`src/rtl/decoder38.sv`:
```
// Registered N-to-2**N line decoder with enable and selectable output polarity.
// All outputs come straight from flops so downstream enables see no decode glitches.
module decoder38 #(
  parameter  int IN_WIDTH       = 3,
  parameter  bit ACTIVE_LOW_OUT = 1'b0,
  localparam int OutWidth       = 2 ** IN_WIDTH
) (
  input  logic                clk,
  input  logic                rst_n,
  input  logic                enable,
  input  logic [IN_WIDTH-1:0] data_in,
  output logic [OutWidth-1:0] data_out
);

  logic [OutWidth-1:0] w_oneHot;
  logic [OutWidth-1:0] w_nextOut;
  logic [OutWidth-1:0] w_idleOut;
  logic [OutWidth-1:0] r_dataOut;

  assign w_idleOut = {OutWidth{ACTIVE_LOW_OUT}};

  always_comb begin
    w_oneHot = '0;
    if (enable) begin
      w_oneHot[data_in] = 1'b1;
    end
  end

  // Inverting the whole word flips both the selected bit and the idle bits.
  assign w_nextOut = ACTIVE_LOW_OUT ? ~w_oneHot : w_oneHot;

  always_ff @(posedge clk or negedge rst_n) begin
    if (!rst_n) begin
      r_dataOut <= w_idleOut;
    end else begin
      r_dataOut <= w_nextOut;
    end
  end

  assign data_out = r_dataOut;

endmodule

```
`config.mk`:
```
export PLATFORM = asap7
export DESIGN_NAME = decoder38
export DESIGN_NICKNAME = d
export VERILOG_FILES = /design/src/rtl/decoder38.sv
export SDC_FILE = /design/constraint.sdc
export NUM_CORES = 1
export LEC_CHECK = 0
export BUFFER_PORTS_ARGS = -buffer_cell BUFx3_ASAP7_75t_R
export CORE_AREA = 2 2 6.1 6.3
export CORNER = WC
export DETAILED_ROUTE_END_ITERATION = 8
export DIE_AREA = 0 0 8.1 8.3
export MAX_ROUTING_LAYER = M5
export SLEW_MARGIN = 10
export SYNTH_ARGS = -nofsm -noshare
export SYNTH_HDL_FRONTEND = slang
export SYNTH_SLANG_ARGS = --single-unit
```
`constraint.sdc`:
```
# times in ps, capacitances in fF
create_clock -name clk -period 320 [get_ports clk]
set_input_delay 64 -clock clk [delete_from_list [all_inputs] [get_ports clk]]
set_output_delay 64 -clock clk [all_outputs]
set_load 1 [all_outputs]
```
`asap7_excerpts/config.mk`:
```
# Some lines of asap7/config.mk
# The design's config.mk overrides what is set with ?=.
export DONT_USE_CELLS          = *x1p*_ASAP7* *xp*_ASAP7*
export DONT_USE_CELLS          += SDF* ICG*
export IO_PLACER_H             ?= M4
export IO_PLACER_V             ?= M5
export MIN_ROUTING_LAYER       ?= M2
export MIN_CLK_ROUTING_LAYER   ?= M4
export MAX_ROUTING_LAYER       ?= M7
```
`asap7_excerpts/tech.lef`:
```
# Some lines of asap7/lef/asap7_tech_1x_201209.lef
LAYER M2
  TYPE ROUTING ;
  DIRECTION HORIZONTAL ;
  WIDTH 0.018 ;
  PITCH 0.045 0.036 ;
END M2
LAYER M3
  TYPE ROUTING ;
  DIRECTION VERTICAL ;
  PITCH 0.036 ;
  WIDTH 0.018 ;
END M3
LAYER M4
  TYPE ROUTING ;
  DIRECTION HORIZONTAL ;
  PITCH 0.048 ;
  WIDTH 0.024 ;
END M4
LAYER M5
  TYPE ROUTING ;
  DIRECTION VERTICAL ;
  PITCH 0.048 ;
  WIDTH 0.024 ;
END M5
LAYER M6
  TYPE ROUTING ;
  DIRECTION HORIZONTAL ;
  PITCH 0.064 ;
  WIDTH 0.032 ;
END M6
LAYER M7
  TYPE ROUTING ;
  DIRECTION VERTICAL ;
  PITCH 0.064 ;
  WIDTH 0.032 ;
  TYPE ROUTING ;
  DIRECTION VERTICAL ;
END M7
# Some lines of asap7/lef/asap7sc7p5t_28_R_1x_220121a.lef
SITE asap7sc7p5t
  CLASS CORE ;
  SIZE 0.054 BY 0.270 ;
END asap7sc7p5t
```
`asap7_excerpts/setRC.tcl`:
```
# Some lines of asap7/setRC.tcl
# kohm/um and fF/um, for estimates until the routed wires are extracted.
set_layer_rc -layer M2 -resistance 4.62311E-02 -capacitance 1.84542E-01
set_layer_rc -layer M3 -resistance 3.63251E-02 -capacitance 1.53955E-01
set_layer_rc -layer M4 -resistance 2.03083E-02 -capacitance 1.89434E-01
set_layer_rc -layer M5 -resistance 1.93005E-02 -capacitance 1.71593E-01
set_layer_rc -layer M6 -resistance 1.18619E-02 -capacitance 1.76146E-01
set_layer_rc -layer M7 -resistance 1.25311E-02 -capacitance 1.47030E-01
set_wire_rc -signal -resistance 3.23151E-02 -capacitance 1.73323E-01
set_wire_rc -clock -resistance 5.13971E-02 -capacitance 1.44549E-01
```
`asap7_excerpts/cells.lib`:
```
/* Excerpt of the cell library that the flow read, with its values unchanged. Cells: for some kinds
   of gate, the type with the most instances after synthesis (run 1). It also covers part of the
   worst setup path after layout (run 1). Some of that path's arcs have their delay table, in full.
   Further tables are examples, with their first few index points only. Units and nominal
   conditions, the same in each file, are given once. Other cells, attributes and tables are
   omitted. */
/* asap7/lib/NLDM/asap7sc7p5t_INVBUF_RVT_SS_nldm_220122.lib.gz */
library (asap7sc7p5t_INVBUF_RVT_SS_nldm_211120) {
  delay_model : table_lookup;
  capacitive_load_unit (1,ff);
  leakage_power_unit : "1pW";
  time_unit : "1ps";
  voltage_unit : "1V";
  nom_temperature : 100;
  nom_voltage : 0.63;
  operating_conditions (PVT_0P63V_100C) {
    process : 1;
    temperature : 100;
    voltage : 0.63;
  }
  lu_table_template (delay_template_7x7_x1) {
    variable_1 : input_net_transition;
    variable_2 : total_output_net_capacitance;
  }
  cell (BUFx3_ASAP7_75t_R) {
    area : 0.08748;
    pin (Y) {
      direction : output;
      function : "A";
      timing () {
        related_pin : "A";
        timing_sense : positive_unate;
        timing_type : combinational;
        cell_rise (delay_template_7x7_x1) {
          index_1 ("5, 10, 20, 40, 80, 160, 320");
          index_2 ("1.44, 2.88, 5.76, 11.52, 23.04, 46.08, 92.16");
          values ( \
            "21.6123, 25.3873, 32.0785, 44.7256, 69.5331, 118.873, 217.384", \
            "23.3848, 27.1437, 33.8478, 46.5008, 71.3093, 120.657, 219.173", \
            "27.1431, 30.8771, 37.5719, 50.2205, 75.0318, 124.384, 222.905", \
            "33.8486, 37.6256, 44.2903, 56.9299, 81.7746, 131.14, 229.669", \
            "43.5504, 47.4832, 54.324, 67.0602, 91.8163, 141.166, 239.709", \
            "57.0291, 61.3566, 68.4197, 81.1013, 105.991, 155.123, 253.688", \
            "75.1665, 80.082, 87.7301, 100.672, 125.284, 174.562, 273.628" \
          );
        }
      }
    }
    pin (A) {
      direction : input;
      capacitance : 0.587707;
    }
  }
  cell (INVx1_ASAP7_75t_R) {
    area : 0.04374;
    leakage_power () {
      value : 707.158;
    }
    pin (Y) {
      direction : output;
      function : "!A";
      timing () {
        related_pin : "A";
        timing_sense : negative_unate;
        timing_type : combinational;
        cell_rise (delay_template_7x7_x1) {
          index_1 ("5, 10, 20, 40, 80, 160, 320");
          index_2 ("0.72, 1.44, 2.88, 5.76, 11.52, 23.04, 46.08");
          values ( \
            "9.93603, 14.6233, 23.8787, 42.3144, 79.1168, 152.711, 299.817", \
            "11.7055, 16.4251, 25.6911, 44.1006, 80.8881, 154.471, 301.598", \
            "15.21, 20.0288, 29.3156, 47.7034, 84.4857, 158.116, 305.027", \
            "20.1677, 26.8262, 36.9058, 55.3468, 92.0173, 165.379, 312.396", \
            "26.7299, 36.0015, 49.924, 70.5385, 107.323, 180.453, 327.172", \
            "35.0102, 47.861, 67.3146, 96.2208, 137.845, 211.234, 357.597", \
            "45.5214, 63.2034, 89.6068, 130.32, 188.379, 272.288, 419.513" \
          );
        }
      }
    }
    pin (A) {
      direction : input;
      capacitance : 0.578766;
    }
  }
}
/* asap7/lib/NLDM/asap7sc7p5t_SEQ_RVT_SS_nldm_220123.lib */
library (asap7sc7p5t_SEQ_RVT_SS_nldm_220123) {
  lu_table_template (delay_template_7x7) {
    variable_1 : input_net_transition;
    variable_2 : total_output_net_capacitance;
  }
  power_lut_template (passive_power_template_7x1) {
    variable_1 : input_transition_time;
  }
  cell (DFFASRHQNx1_ASAP7_75t_R) {
    area : 0.37908;
    leakage_power () {
      value : 4004.39;
    }
    pin (QN) {
      direction : output;
      function : "IQN";
      timing () {
        related_pin : "CLK";
        timing_sense : non_unate;
        timing_type : rising_edge;
        cell_fall (delay_template_7x7) {
          index_1 ("5, 10, 20, 40, 80, 160, 320");
          index_2 ("0.72, 1.44, 2.88, 5.76, 11.52, 23.04, 46.08");
          values ( \
            "80.3453, 89.6984, 103.894, 124.444, 157.11, 215.258, 327.35", \
            "82.1774, 91.5516, 105.75, 126.286, 158.988, 217.08, 329.112", \
            "85.879, 95.2297, 109.433, 129.978, 162.66, 220.817, 332.963", \
            "92.7843, 102.134, 116.347, 136.878, 169.595, 227.733, 339.94", \
            "103.8, 113.186, 127.4, 147.952, 180.674, 238.76, 350.848", \
            "119.48, 128.851, 143.06, 163.615, 196.357, 254.443, 366.515", \
            "141.763, 151.05, 165.217, 185.76, 218.484, 276.574, 388.898" \
          );
        }
      }
    }
    pin (CLK) {
      direction : input;
      capacitance : 0.433982;
      internal_power () {
        when : "(!D * !RESETN * !SETN * !QN)";
        rise_power (passive_power_template_7x1) {
          index_1 ("5, 10");
          values ( \
            "0.212268, 0.210696" \
          );
        }
      }
    }
    pin (D) {
      direction : input;
      capacitance : 0.527811;
    }
    pin (RESETN) {
      direction : input;
      capacitance : 0.704025;
    }
    pin (SETN) {
      direction : input;
      capacitance : 1.02641;
    }
    ff (IQN,IQNN) {
      clear : "!SETN";
      clocked_on : "CLK";
      next_state : "!D";
      preset : "!RESETN";
    }
  }
}
/* asap7/lib/NLDM/asap7sc7p5t_SIMPLE_RVT_SS_nldm_211120.lib.gz */
library (asap7sc7p5t_SIMPLE_RVT_SS_nldm_211120) {
  power_lut_template (power_template_7x7_x1) {
    variable_1 : input_transition_time;
    variable_2 : total_output_net_capacitance;
  }
  cell (AND4x2_ASAP7_75t_R) {
    area : 0.11664;
    leakage_power () {
      value : 2312.82;
    }
    pin (Y) {
      direction : output;
      function : "(A * B * C * D)";
      internal_power () {
        related_pin : "D";
        rise_power (power_template_7x7_x1) {
          index_1 ("5, 10, 20");
          index_2 ("1.44, 2.88");
          values ( \
            "0.138167, 0.140158", \
            "0.137311, 0.139054", \
            "0.134163, 0.13594" \
          );
        }
      }
    }
    pin (A) {
      direction : input;
      capacitance : 0.551918;
    }
    pin (B) {
      direction : input;
      capacitance : 0.510145;
    }
    pin (C) {
      direction : input;
      capacitance : 0.506516;
    }
    pin (D) {
      direction : input;
      capacitance : 0.524189;
    }
  }
}
```
Word-level counts from Yosys, hierarchy flattened
Index checks and enable logic that the tools add are counted.
Storage, ports and cells
  logic and storage cells: 7
  input port bits: 6
  register bits: 8
  output and inout bits: 8
Cells by class
  magnitude comparators: 2
  reductions and logical operators: 1
  mux-type cells: 3
Operators by type and width (number)
  8-bit two-way mux: 1
  3-bit by 4-bit < comparator with 1-bit output, second input constant: 1
  1-bit demux with 3-bit select: 1
  3-bit by 1-bit >= comparator with 1-bit output, second input constant: 1
  1-bit logical AND: 1
  1-bit two-way mux: 1

Logic depth before layout (Yosys ltp)
Gate-level depths: netlist (run 1).
  depth in word-level cells: 5
  mapped depth: 2
  mapped depth without buffers: 2

Worst setup path before layout (run 1)
No wires, ideal clock.
  kind: reg2out
  start: reg r_dataOut[0] (netlist: data_out[0])
  end: out data_out[0]
  setup slack: 158.5 ps
  stages on the path, launching flop included: 2
  arrival: 97.5 ps
  path through: DFFASRHQNx1 -> INVx1
RTL lines
  start, declared: RTL line 18  | logic [OutWidth-1:0] r_dataOut;
  start signal, assigned: RTL line 34  | r_dataOut <= w_idleOut;
  start signal, assigned: RTL line 36  | r_dataOut <= w_nextOut;
  end, declared: RTL line 12  | output logic [OutWidth-1:0] data_out
No word-level cell between the ends.

Worst setup path in the final report (run 1)
  start: reg r_dataOut[5] (netlist: data_out[5])
  end: out data_out[5]
No word-level cell between the ends.

Cells and area after synthesis (run 1), for the excerpt's cell types
Instances and area
  DFFASRHQNx1: number 8, area 3.033 µm²
  INVx1: number 8, area 0.350 µm²
  AND4x2: number 6, area 0.700 µm²
  other types (5): number 7, area 0.525 µm²
  total: number 29, area 4.607 µm²

Worst setup path after layout (run 1), arc by arc
Loads are pin plus wire capacitance. Wire resistance can move a delay away from a plain table lookup.
Start of the path
  kind: reg2out
  launch clock arrival: 53.1 ps
Arcs
  DFFASRHQNx1: timing arc CLK->QN, transitions rise->fall, input wire delay 0.0 ps, input transition 21.7 ps, load 0.68 fF, arc delay 85.9 ps, arrival at the output 139.0 ps
  INVx1: timing arc A->Y, transitions fall->rise, input wire delay 0.1 ps, input transition 33.7 ps, load 0.62 fF, arc delay 17.7 ps, arrival at the output 156.8 ps
  BUFx3: timing arc A->Y, transitions rise->rise, input wire delay 0.0 ps, input transition 19.6 ps, load 1.20 fF, arc delay 26.3 ps, arrival at the output 183.2 ps
End of the path
  arrival: 183.3 ps
  required time: 256.0 ps
  setup slack: 72.7 ps

==> results of run 1 <==
==> metrics by stage <==
step | setup slack, ps | utilization (%) | instances | cell area [um^2] | hold slack, ps
after floorplan | 159 | - | 36 | 4.91 | 35.8
after CTS | 69.9 | 44.1 | 82 | 7.14 | 1.80
after detailed placement | 124 | 42.8 | 79 | 6.93 | 61.2
after global routing | 64.1 | 44.6 | 83 | 7.22 | 22.1
after global placement | 124 | 42.8 | 79 | 6.93 | 61.1
final | 72.7 | 44.6 | 83 | 7.22 | 24.6
==> placed cells by master (no fill, tap or decap) <==
cell type | synthesis | routed
NOR2x1 | 1 | 1
INVx3 | 1 | 1
AND4x2 | 6 | 6
BUFx2 | 0 | 4
INVx2 | 2 | 2
DFFASRHQNx1 | 8 | 8
TIEHIx1 | 1 | 8
AND3x2 | 2 | 2
BUFx3 | 0 | 13
INVx1 | 8 | 8
==> report_power, final <==
part           switching [uW]  internal (uW)  total [uW]  leakage (uW)
Sequential              0.153           14.4        14.5        0.0151
Combinational            3.07           2.64        5.77        0.0570
Clock                    7.01           7.43        14.4       0.00283
Total                    10.2           24.4        34.8        0.0749
==> logic make-up after synthesis <==
family                 Yosys count  share of synthesized area, %
and+or+nand+nor                  9                          21.5
buffers and inverters           11                          11.7
DFF                              8                          65.8
other                            1                         0.949
==> worst min path at each step <==
stage	slack, ps	to	depth (start not counted)
3_5_place_dp	61	data_out[7]$_DFF_PN0_	1
6_report	25	data_out[3]$_DFF_PN0_	2
3_3_place_gp	61	data_out[3]$_DFF_PN0_	1
2_1_floorplan	36	data_out[0]$_DFF_PN0_	0
4_1_cts	2	data_out[7]$_DFF_PN0_	1
5_1_grt	22	data_out[0]$_DFF_PN0_	2
==> final cells by class <==
class                           instances  area (um^2)
Fill cell                              89         8.97
Timing Repair Buffer                   14         1.21
Tie cell                                8        0.350
Tap cell                               30        0.875
Sequential cell                         8         3.03
Inverter                               11        0.539
Clock buffer                            3        0.219
Multi-Input combinational cell          9        0.991
==> routing by layer <==
metal  track usage [%]  routed length (um)  share of wire, %
M2                2.82                  31                40
M3                2.51                  28                36
M4               0.780                   8                10
M5                2.12                  10                13
M6                   -                   0                 0
M7                   -                   0                 0
==> repair_timing <==
action                                  in CTS  in global routing
hold endpoints to repair                     0                  8
setup buffers                                0                  0
hold buffers                                 0                  1
endpoints found under the setup margin       0                  0
==> results.cfg, run 1 <==
[outcome]
run_status = finished, final reports clean

[logic_synthesis]
synth.area.top_cells = DFFASRHQNx1 (66%), AND4x2 (15%), INVx1 (7.6%)
synth.yosys.warnings = 1
syn_area_um2 = 4.61
synth_area_leader_cell = DFFASRHQNx1
syn_avg_cell_area_um2 = 0.159
synth_cell_type_count = 8
synthTopCellsByCount = DFFASRHQNx1 (8), INVx1 (8), AND4x2 (6)
async_flop_share_pct = 100
synth-main-ff-cell = DFFASRHQNx1
synth_seq_cells = 8
seq_area_frac_synth_pct = 65.8
synth_top_area_share_pct = 65.8
synthCells = 29

[critical_path]
critical_path_buf_inv_count = 2
worstPathArrival_ps = 183
cp.depth = 2
critPathKind = reg -> out
cp-end-kind = primary output
cp_top_family = flip-flops
cpPeakStageDelay_ps = 86
crit_chain = INVx1 -> BUFx3
crit_required_ps = 256
cp-startpoint = data_out[5]$_DFF_PN0_
cp-endpoint = data_out[5]
critPathLaunchType = flip-flop
cpMaxStageDelayCell = DFFASRHQNx1
cp_max_fo = 1

[global_route]
grt_usage_pct = 2.11
grt_max_degree = 9
globalRouteOverflowTotal = 0
grt_pass1_vias = 322
grt_pass1_wl_um = 128

[cts]
numCtsBuffers = 3
root_buffer = BUFx2
cts.path.max_buffers = 2
cts.sinks = 8
cts_resized = 0
cts.htree.levels = 1
path_clk_slew_ps = 22
cts_tree = built

[pwr]
leakagePower_uw = 0.0749
p_total_uw = 34.8
power_density_nw_per_um2 = 4820
vdd_drop_max_mv = 0.932

[timing]
setup_viol = 0
worstMarginPinSlew_ps = 37.4
finalHoldViolCount = 0
fmax_ghz = 4.04
slew_violations = 0
final.min_clock_period_ps = 247
slew_headroom_pct = 88.3
rsz0062_at_grt = no
tns_ps = 0
period_share_pct = 77.3

[floorplanning]
die_w_um = 8.10
io_pins = 14
initial_core_util_pct = 28.5
die_h_um = 8.30
core_um2 = 16.2
rows = 15
dieArea_um2 = 67.2

[detailed_routing]
via_per_inst = 3.75
wl_per_cell_um = 0.940
vias = 311
drt_iter0_drc = 1
ant_nets = 0
drc = 0
first_pass_iters = 2
routed_wl_um = 78

[hold_path]
min_path_type = in -> async

[final_layout]
drive_gt1_share_pct = 52.8
largest_reg_flops = 8
area_growth_pct = 56.7
nets = 61
antenna_cells = 0

[flow_run]
drv_cap = 0

[place]
hpwlAfterDp_um = 68.9
gp_congestion = 0.550
io_buffers = 13
Power figures use the tool's default switching activity.
==> run 2: changes to the inputs <==
==> constraint.sdc (replaced) <==
# times in ps, capacitances in fF
create_clock -name clk -period 210 [get_ports clk]
set_input_delay 42 -clock clk [delete_from_list [all_inputs] [get_ports clk]]
set_output_delay 42 -clock clk [all_outputs]
set_load 1 [all_outputs]
==> results.cfg, run 2 (synthesis gave the netlist of run 1 again) <==
[timing]
slew_headroom_pct = 88.1
fmax_ghz = 4.43
slew_violations = 0
final.min_clock_period_ps = 226
setup_slack_ps = -15.8
setup_viol = 8
finalHoldViolCount = 0
period_share_pct = 108
rsz0062_at_grt = yes
worstMarginPinSlew_ps = 38.1

[place]
gp_congestion = 0.550
io_buffers = 13
hpwlAfterDp_um = 68.7
dp_slack_ps = 36.0
postPlaceCellArea_um2 = 6.93
dp_cells = 79

[global_route]
grt_max_degree = 9
grt_usage_pct = 2.27
grt_pass1_wl_um = 137
grt_pass1_vias = 297
globalRouteOverflowTotal = 0

[cts]
cts_tree = built
cts.sinks = 8
numCtsBuffers = 3
path_clk_slew_ps = 22
cts_setup_buffers = 0
cts.htree.levels = 1
root_buffer = BUFx2
cts_resized = 0
cts.path.max_buffers = 2

[final_layout]
multi_input_area_um2 = 0.991
final_cell_mix = BUFx3 (13), INVx1 (8), DFFASRHQNx1 (8), TIEHIx1 (8), AND4x2 (6)
layout.cells.non_filler = 84
final_common_cell = BUFx3
area_growth_pct = 58.2
nets = 62
fin_area_um2 = 7.29
fillers = 95
antenna_cells = 0
drive_gt1_share_pct = 53.7
largest_reg_flops = 8
regArea_um2 = 3.03

[outcome]
failed_checks = setup timing
run_status = finished, violations left

[pwr]
power_density_nw_per_um2 = 7290
leakagePower_uw = 0.0758
vdd_drop_max_mv = 1.37

[detailed_routing]
routed_wl_um = 81
via_per_inst = 3.65
first_pass_iters = 2
drt_iter0_drc = 3
drc = 0
vias = 307
ant_nets = 0
wl_per_cell_um = 0.964

[critical_path]
crit_chain = INVx1 -> BUFx3
cpPeakStageDelay_ps = 86
cp-end-kind = primary output
worstPathArrival_ps = 184
cp_top_family = flip-flops
cpMaxStageDelayCell = DFFASRHQNx1
critPathLaunchType = flip-flop
cp_max_fo = 1
critical_path_buf_inv_count = 2
crit_required_ps = 168
critPathKind = reg -> out

[flow_run]
drv_cap = 0

[floorplanning]
die_h_um = 8.30
initial_core_util_pct = 28.5
dieArea_um2 = 67.2
core_um2 = 16.2
die_w_um = 8.10
io_pins = 14
rows = 15

[hold_path]
min_path_type = in -> reg
run 2: metal layers:
layer	routed length [um]	up-vias	GRT usage [%]
M1	-	131	-
M7	0	-	-
M2	26	148	2.76
M4	14	9	1.26
M5	11	0	2.36
M3	29	19	2.55
M6	0	0	-
run 2: worst paths after layout:
kind	slack, ps	cells past startpoint	endpoint	from
worst max-delay path	-16	2	data_out[2]	data_out[2]$_DFF_PN0_
worst min-delay path	19	2	data_out[6]$_DFF_PN0_	data_in[2]
max in group asynchronous	168	3	data_out[4]$_DFF_PN0_	rst_n
min in group asynchronous	25	3	data_out[3]$_DFF_PN0_	rst_n
run 2: layout make-up:
class	count	share of cell area (%)
tap	30	12.0
sequential	8	41.6
multi-input combinational	9	13.6
tie	8	4.80
timing repair buffer	15	17.6
inverter	11	7.40
clock buffer	3	3.00
run 2: metrics by stage:
stage	total power [uW]	utilization [%]	TNS [ps]	hold WS [ps]
2_1_floorplan	25.9	-	0	13.8
3_3_place_gp	31.2	42.8	0	39.1
3_5_place_dp	31.3	42.8	0	39.2
4_1_cts	53.7	44.6	-136	1.37
5_1_grt	56.0	45.0	-178	16.1
6_report	53.1	45.0	-116	19.3
run 2: where the power goes:
part / total (uW) / switching (uW) / internal, uW / leakage, uW
Sequential: 22.2 / 0.234 / 21.9 / 0.0151
Combinational: 9.03 / 4.76 / 4.21 / 0.0580
Clock: 21.9 / 10.6 / 11.3 / 0.00283
Total: 53.1 / 15.6 / 37.4 / 0.0758
run 2: repair_timing:
item	in CTS	in global routing
hold buffers	1	1
endpoints found under the setup margin	8	8
endpoints found under the hold margin	8	8
==> run 3: changes to the inputs <==
==> constraint.sdc (replaced) <==
# times in ps, capacitances in fF
create_clock -name clk -period 282 [get_ports clk]
set_input_delay 56.4 -clock clk [delete_from_list [all_inputs] [get_ports clk]]
set_output_delay 56.4 -clock clk [all_outputs]
set_load 1 [all_outputs]
==> results.cfg, run 3 (synthesis gave the netlist of run 1 again) <==
[timing]
rsz0062_at_grt = no
worstMarginPinSlew_ps = 37.8
slew_violations = 0
tns_ps = 0
period_share_pct = 85.1
final.min_clock_period_ps = 240
fmax_ghz = 4.16
finalHoldViolCount = 0
slew_headroom_pct = 88.2
setup_viol = 0

[floorplanning]
rows = 15
io_pins = 14
die_h_um = 8.30
core_um2 = 16.2
initial_core_util_pct = 28.5
dieArea_um2 = 67.2
die_w_um = 8.10

[final_layout]
multi_input_area_um2 = 0.991
final_cell_mix = BUFx3 (13), INVx1 (8), DFFASRHQNx1 (8), TIEHIx1 (8), AND4x2 (6)
post-route-util_pct = 44.6
fin_area_um2 = 7.22
nets = 61
area_growth_pct = 56.7
antenna_cells = 0
drive_gt1_share_pct = 52.8
regArea_um2 = 3.03
final_common_cell = BUFx3
fillers = 93
largest_reg_flops = 8

[detailed_routing]
routed_wl_um = 78
drc = 0
wl_per_cell_um = 0.940
drt_iter0_drc = 1
via_per_inst = 3.58
vias = 297
first_pass_iters = 2
ant_nets = 0

[critical_path]
cp_max_fo = 1
critPathKind = reg -> out
cp-end-kind = primary output
crit_required_ps = 226
worstPathArrival_ps = 184
critPathLaunchType = flip-flop

[pwr]
vdd_drop_max_mv = 1.05
power_density_nw_per_um2 = 5460
intPower_uw = 27.7
netSwitchingFraction_pct = 29.5
power_switching_uw = 11.6
power.share.combinational_pct = 16.6
pwr-share-clk_pct = 41.6
power.share.sequential_pct = 41.9
leakagePower_uw = 0.0749

[cts]
cts_tree = built
cts.htree.levels = 1
cts_setup_buffers = 0
cts.path.max_buffers = 2
root_buffer = BUFx2
cts_resized = 0
numCtsBuffers = 3
path_clk_slew_ps = 22
cts.sinks = 8

[place]
postPlaceCellArea_um2 = 6.93
io_buffers = 13
gp_congestion = 0.551
hpwlAfterDp_um = 66.7

[global_route]
globalRouteOverflowTotal = 0
grt_usage_pct = 2.18
grt_pass1_wl_um = 128
grt_max_degree = 9
grt_pass1_vias = 298

[hold_path]
min_path_type = in -> async

[outcome]
run_status = finished, final reports clean

[flow_run]
drv_cap = 0
==> run 3: worst max-delay path, stage by stage, from the launching register on <==
cell and delay [ps]:
DFFASRHQNx1 85, INVx1 18, BUFx3 27
==> run 3: routing by layer <==
layer,track usage [%],wire (um)
M4,0.900,9
M6,-,0
M2,2.92,30
M5,2.55,12
M7,-,0
M3,2.23,26
==> run 3: final cells by class <==
type                    count  area share [%]
repair buffers             14            16.8
flip-flops and latches      8            42.0
tie cells                   8            4.85
well taps                  30            12.1
clock buffers               3            3.03
inverters                  11            7.47
multi-input cells           9            13.7
==> run 3: final timing paths <==
path	endpoint	slack, ps	depth (start not counted)	from
min in group clk	data_out[2]$_DFF_PN0_	34	2	data_in[1]
max in group asynchronous	data_out[5]$_DFF_PN0_	249	2	rst_n
worst min-delay path	data_out[7]$_DFF_PN0_	17	2	rst_n
worst max-delay path	data_out[2]	42	2	data_out[2]$_DFF_PN0_
==> run 3: repair_timing <==
action	CTS	global route
endpoints found under the hold margin	8	0
endpoints found under the setup margin	0	0
hold buffers	1	0
==> run 3: per-stage QoR <==
stage               hold WS (ps)  setup slack, ps  power, uW  std cells
finish                      16.8             41.9       39.4         83
global route                13.9             32.4       41.5         83
CTS                         15.8             39.1       40.0         83
detailed placement          53.6             93.8       23.3         79
global placement            53.5             93.9       23.3         79
floorplan                   28.2              128       19.3         36
==> run 3: power by group through the flow <==
stage	Combinational, uW	Clock (uW)	Sequential [uW]
floorplan	2.46	0	16.8
detailed placement	6.42	0	16.9
global placement	6.43	0	16.9
CTS	6.63	16.8	16.5
finish	6.54	16.4	16.5
global route	6.99	18.0	16.5
